`src/rtl/alu_issue_unit.sv`:
```
// alu_issue_unit: 8-entry regfile issue/writeback stage in front of a registered 3-bit-select ALU.
// Optional feature: define ALU_ISSUE_ZFLAG_EN to add a zero_flag output captured at writeback.
module alu_issue_unit #(
  parameter int DATA_W  = 8,
  parameter int ADDR_W  = 3,
  parameter int ALU_LAT = 1
) (
  input  logic                  clk,
  input  logic                  rst,
  input  logic                  instr_valid,
  output logic                  instr_ready,
  input  logic [3+3*ADDR_W-1:0] instr,
  input  logic                  wr_en,
  input  logic [ADDR_W-1:0]     wr_addr,
  input  logic [DATA_W-1:0]     wr_data,
  input  logic [ADDR_W-1:0]     rd_addr,
  output logic [DATA_W-1:0]     rd_data,
  output logic [DATA_W-1:0]     alu_in1,
  output logic [DATA_W-1:0]     alu_in2,
  output logic [2:0]            alu_select,
  input  logic [DATA_W-1:0]     alu_result,
`ifdef ALU_ISSUE_ZFLAG_EN
  output logic                  zero_flag,
`endif
  output logic                  done
);
  localparam int NREG  = 2**ADDR_W;
  localparam int CNT_W = $clog2(ALU_LAT+1);

  typedef enum logic [1:0] {S_IDLE, S_WAIT, S_WB} state_t;

  state_t                      state_q, state_d;
  logic [CNT_W-1:0]            cnt_q, cnt_d;
  logic [ADDR_W-1:0]           rd_q, rd_d;
  logic [DATA_W-1:0]           in1_q, in1_d, in2_q, in2_d;
  logic [2:0]                  sel_q, sel_d;
  logic                        done_q, done_d;
  logic [NREG-1:0][DATA_W-1:0] regs_q, regs_d;
  logic [2:0]                  op;
  logic [ADDR_W-1:0]           rd, rs1, rs2;
  logic                        wb;

  assign {op, rd, rs1, rs2} = instr;
  assign instr_ready = (state_q == S_IDLE) && !rst;
  assign rd_data     = regs_q[rd_addr];
  assign alu_in1     = in1_q;
  assign alu_in2     = in2_q;
  assign alu_select  = sel_q;
  assign done        = done_q;

  always_comb begin
    state_d = state_q;
    cnt_d   = cnt_q;
    rd_d    = rd_q;
    in1_d   = in1_q;
    in2_d   = in2_q;
    sel_d   = sel_q;
    done_d  = 1'b0;
    wb      = 1'b0;
    case (state_q)
      S_IDLE: if (instr_valid && instr_ready) begin
        // operands come from pre-edge contents; a same-edge external write is not forwarded
        rd_d    = rd;
        in1_d   = regs_q[rs1];
        in2_d   = regs_q[rs2];
        sel_d   = op;
        cnt_d   = CNT_W'(ALU_LAT);
        state_d = S_WAIT;
      end
      S_WAIT: begin
        cnt_d = cnt_q - 1'b1;
        if (cnt_q == CNT_W'(1)) state_d = S_WB;
      end
      S_WB: begin
        wb      = 1'b1;
        done_d  = 1'b1;
        state_d = S_IDLE;
      end
      default: state_d = S_IDLE;
    endcase
  end

  // writeback is applied last so it beats a same-edge external write to the same index
  always_comb begin
    regs_d = regs_q;
    if (wr_en) regs_d[wr_addr] = wr_data;
    if (wb)    regs_d[rd_q]    = alu_result;
  end

  always_ff @(posedge clk or posedge rst) begin
    if (rst) begin
      state_q <= S_IDLE;
      cnt_q   <= '0;
      rd_q    <= '0;
      in1_q   <= '0;
      in2_q   <= '0;
      sel_q   <= '0;
      done_q  <= 1'b0;
      regs_q  <= '0;
    end else begin
      state_q <= state_d;
      cnt_q   <= cnt_d;
      rd_q    <= rd_d;
      in1_q   <= in1_d;
      in2_q   <= in2_d;
      sel_q   <= sel_d;
      done_q  <= done_d;
      regs_q  <= regs_d;
    end
  end

`ifdef ALU_ISSUE_ZFLAG_EN
  logic zf_q, zf_d;

  always_comb zf_d = wb ? (alu_result == '0) : zf_q;

  always_ff @(posedge clk or posedge rst) begin
    if (rst) zf_q <= 1'b0;
    else     zf_q <= zf_d;
  end

  assign zero_flag = zf_q;
`endif
endmodule

```
`config.mk`:
```
export PLATFORM = asap7
export DESIGN_NAME = alu_issue_unit
export DESIGN_NICKNAME = d
export VERILOG_FILES = /design/src/rtl/alu_issue_unit.sv
export SDC_FILE = /design/constraint.sdc
export NUM_CORES = 1
export LEC_CHECK = 0
export BUFFER_PORTS_ARGS = -buffer_cell BUFx2_ASAP7_75t_R
export CAP_MARGIN = 30
export CORE_ASPECT_RATIO = 1.1
export CORE_MARGIN = 0.5
export CORE_UTILIZATION = 60
export CORNER = WC
export CTS_BUF_LIST = BUFx16f_ASAP7_75t_R
export CTS_CLUSTER_SIZE = 8
export DETAILED_ROUTE_END_ITERATION = 6
export PLACE_DENSITY = 0.92
export SLEW_MARGIN = 30
export SYNTH_ARGS = -nofsm -noshare
export SYNTH_HDL_FRONTEND = slang
export SYNTH_SLANG_ARGS = --single-unit
```
`constraint.sdc`:
```
# times in ps, capacitances in fF
create_clock -name clk -period 790 [get_ports clk]
set_clock_uncertainty 10 [all_clocks]
set_input_delay 39.5 -clock clk [delete_from_list [all_inputs] [get_ports clk]]
set_output_delay 39.5 -clock clk [all_outputs]
set_load 1 [all_outputs]
```
After elaboration in Yosys (flattened, before gate mapping)
Index checks and enable logic that the tools add are counted.
Operators by class
  equal/unequal tests: 4
  add/sub/neg operators: 1
  bitwise gates (word level): 0
  shift-type cells: 0
  reductions and logical operators: 10
  $lt $le $gt $ge: 7
  div/mod/pow operators: 0
  multiplexer cells: 20
  $mul: 0
Operators by type and width (number)
  $bwmux 64: 2
  $mux 64: 2
  $bmux 8 s3: 3
  $demux 8 s3: 2
  $mux 8: 5
  $lt 3x4->1 const B: 5
  $ge 3x1->1 const B: 2
  $reduce_and 2->1: 3
  $logic_and 1x1->1: 4
  $mux 2: 2
  $pmux 2 s2: 1
  $eq 2x1->1 const B: 1
  $eq 2x2->1 const B: 1
  $logic_not 2->1: 1
  $mux 1: 2
  $ne 2x1->1 const B: 1
  $ne 2x2->1 const B: 1
  $pmux 1 s2: 1
  $reduce_bool 2->1: 1
  $logic_not 1->1: 1
  $sub 1x1->1 const B: 1
Storage, ports and cells
  memories kept: 0
  RAM bits: 0
  output and inout bits: 29
  input port bits: 38
  register bits: 90
  bits in read-only memories: 0
  bits in latches: 0

Longest topological paths before layout
  depth after elaboration: 8
  gate-level depth with buffers: 7
  mapped depth without buffers: 4

Worst setup path after synthesis
OpenSTA, ideal clock, no wires.
  kind: input to register
  from: in rst
  to: reg state_q[0]
  setup time: 33.3 ps
  cell stages on the path: 4
  slack: 101.3 ps
  arrival: 645.4 ps
  data required time: 746.7 ps
  cell sequence: INVx1 AND3x1 AO32x1 BUFx2
Between the ends
  longest elaborated chain between the ends: 5
Ends and longest elaborated chain
  start, declared: RTL line 9  | input logic rst,
  $logic_not 1->1 (no source line)
  $logic_and 1x1->1: RTL line 44  | assign instr_ready = (state_q == S_IDLE) && !rst;
  via instr_ready: RTL line 11  | output logic instr_ready,
  $logic_and 1x1->1: RTL line 61  | S_IDLE: if (instr_valid && instr_ready) begin
  $ne 2x1->1 (no source line)
  $reduce_and 2->1 (no source line)
  end signal, assigned: RTL line 101  | state_q <= state_d;
  end, declared: RTL line 32  | state_t state_q, state_d;
The timed path passes the listed nets, and every way through them passes these cells.
A chain may end at the register's enable or synchronous reset.

Worst setup path after layout
  from: reg state_q[0]
  to: reg in2_q[5], in the netlist alu_in2[5]
Between the ends
  longest elaborated chain between the ends: 4
Ends and longest elaborated chain
  $logic_not 2->1 *: RTL line 44, 60
  $logic_and 1x1->1: RTL line 44
  $logic_and 1x1->1: RTL line 61
  $reduce_and 2->1 (no source line) *
  end signal, assigned: RTL line 105  | in2_q <= in2_d;
  end, declared: RTL line 35  | logic [DATA_W-1:0] in1_q, in1_d, in2_q, in2_d;
Mark *: on every way between the ends. The rest lies on a longest branch, timed or not.

==> metrics.csv <==
metric;value;unit
final worst-path cycle share;67.5;%
Hold Path Class;in -> reg;
IO buf count;66;
commonest non-fill, non-tap cell in the layout;NAND2x1;
Routed Wire Length;2500;um
cells after synthesis;807;
Post-DP HPWL;1840;um
Compound-Gate Fraction of Synth Area;32.6;%
CTS sink cnt;90;
Max H-tree Level;3;
M3 WL;1250;um
Pleak;1020;nW
Worst-Margin Slew;213;ps
first-pass GRT wire length;3740;um
core area;167;sq um
Bufs on Longest Clock Path;2;
Top FF cell, synth;DFFASRHQNx1;
outcome;finished, final reports clean;
vias in the first global route;7075;
P per Cell Area;5530;nW/um^2
final net count;966;
slew margin rel.;33.6;%
Worst-path clk slew;17;ps
die span in x;13.4;um
die area;197;sq um
worst-path fanout max;19;
Yosys Warn Count;1;
Max IR drop VDD;1.79;mV
WL M4;427;um
simple-gate share of the synthesized area;23.0;%
site row count;50;
total number of vias;8494;
sequential area share after synthesis;33.5;%
Inserted Clock Buffers;9;
remaining antenna violation count;0;
Final Max Tran Viols;0;
post-synthesis adder-cell area fraction;0;%
setup TNS;0;ps
area grow syn2layout;10.6;%
critical path arrival;556;ps
CP endpoint kind;register;
worst skew pair latency;70;ps
wire length on M2;740;um
total grt overflow;0;
f_max;1870;MHz
Post-CTS Resized;0;
share of cells above drive strength 1;31.2;%
combinational family with the most area after synthesis;compound AO/OA/AOI/OAI gates;
GR Util All Layers;15.4;%
Layout Cell Area excl Fill;113;sq um
# Max-Cap Violations;0;
starting DRC count in detailed routing;349;
fraction of registers with async set/reset;100;%
drt wl/cell;2.42;um
final setup fails;0;
Starting Density;61.0;%
Post-Syn Area per Cell;0.126;sq um
number of vias per cell;8.22;
Post-CTS Setup Repair Bufs;0;
Initial DRT Pass Iterations;4;
hold_buf cts;7;
min Tclk post-route;534;ps
CTS tree;built;
WP data required;813;ps
post-synthesis xor/xnor area fraction;0;%
DRC viols;0;
mapped cell area;102;sq um
final hold vios;0;
io pins;67;
area of placed instances;108;sq um
antenna cells;0;
unrepaired setup endpoints after global routing;no;
Synth Register Bits;90;
Chip Height;14.7;um
root buffer cell;BUFx16f;
post-synth cell types;33;
Worst Setup Start Kind;register;
maximum number of pins on one net before global-route repair;57;
routability cong.;0.609;
commonest cells after routing, fill and taps aside;NAND2x1 (107), INVx1 (96), AO21x1 (96), DFFASRHQNx1 (90), TIEHIx1 (90);
critical path type;reg -> reg;
[power breakdown]
part           switching, mW  leakage, nW  internal (mW)  total (mW)
registers             0.0538          220          0.182       0.236
clock network         0.0456         72.5         0.0642       0.110
logic                  0.125          732          0.151       0.277
[through the flow]
stage                     hold slack (ps)  utilization, %  instances  setup slack, ps  total power [mW]
after floorplan                      44.3               -        896              101             0.459
after global placement               68.6            64.5       1004              288             0.500
after detailed placement             68.2            64.7       1006              276             0.507
after CTS                            9.58            67.0       1029              270             0.616
after global routing                 8.44            67.4       1033              247             0.640
final                                9.71            67.4       1033              256             0.623
[cells in the mapped netlist (11+ instances only)]
cell | count | area share, %
OR5x1 | 16 | 1.8
AND4x1 | 34 | 3.4
BUFx3 | 12 | 1.0
DFFASRHQNx1 | 90 | 34
NOR2x1 | 46 | 4.0
OA211x2 | 73 | 8.4
AO221x1 | 24 | 3.4
AO21x1 | 96 | 8.3
AOI21x1 | 17 | 1.9
NAND2x1 | 107 | 9.2
INVx1 | 97 | 4.2
AND3x1 | 11 | 0.95
OA31x2 | 16 | 3.4
OA21x2 | 69 | 6.9
BUFx2 | 30 | 2.1
[cell families (layout without fill, tap and decap cells)]
group	count (synthesis)	count (layout)
AOI/OAI and AO/OA	297	297
buffers and inverters	166	203
DFF	90	90
other	1	90
and+or+nand+nor	253	253
[registers in the layout, indices dropped and copies added (netlist names)]
| name | flops |
|---|---|
| state_q | 2 |
| alu_in1 | 8 |
| alu_in2 | 8 |
| cnt_q | 1 |
| rd_q | 3 |
| regs_q | 64 |
| done | 1 |
| alu_select | 3 |
[area by class of cell]
class	count	area, sq um
Multi-Input combinational cell	550	56.6
Fill cell	838	54.4
Sequential cell	90	34.1
Timing Repair Buffer	86	6.93
Inverter	101	4.64
Tie cell	90	3.94
Tap cell	100	2.92
Clock buffer	9	2.89
Clock inverter	7	0.569
[worst max-delay path: stages, from the launching register on]
cell,delay (ps)
DFFASRHQNx1,142
INVx5,29
OR4x1,90
BUFx4f,53
BUFx3,38
BUFx5,57
NAND2x1,28
OA31x2,44
[layer usage]
layer,track usage [%],share of wire (%)
M2,36.7,30
M3,31.2,50
M4,2.40,17
M5,4.86,3.5
M6,0,0
M7,0,0
[final timing paths]
path                                from            end  slack [ps]  cells past startpoint
max in group asynchronous            rst     regs_q[37]         513                      5
setup reg to reg              state_q[0]     alu_in2[5]         256                      7
hold / removal             alu_result[3]     regs_q[11]          10                      2
hold reg to reg            alu_select[1]  alu_select[1]          95                      2
min in group asynchronous            rst        rd_q[1]          16                      2
setup / recovery              state_q[0]     alu_in2[5]         256                      7
(Power assumes the default switching activity.)
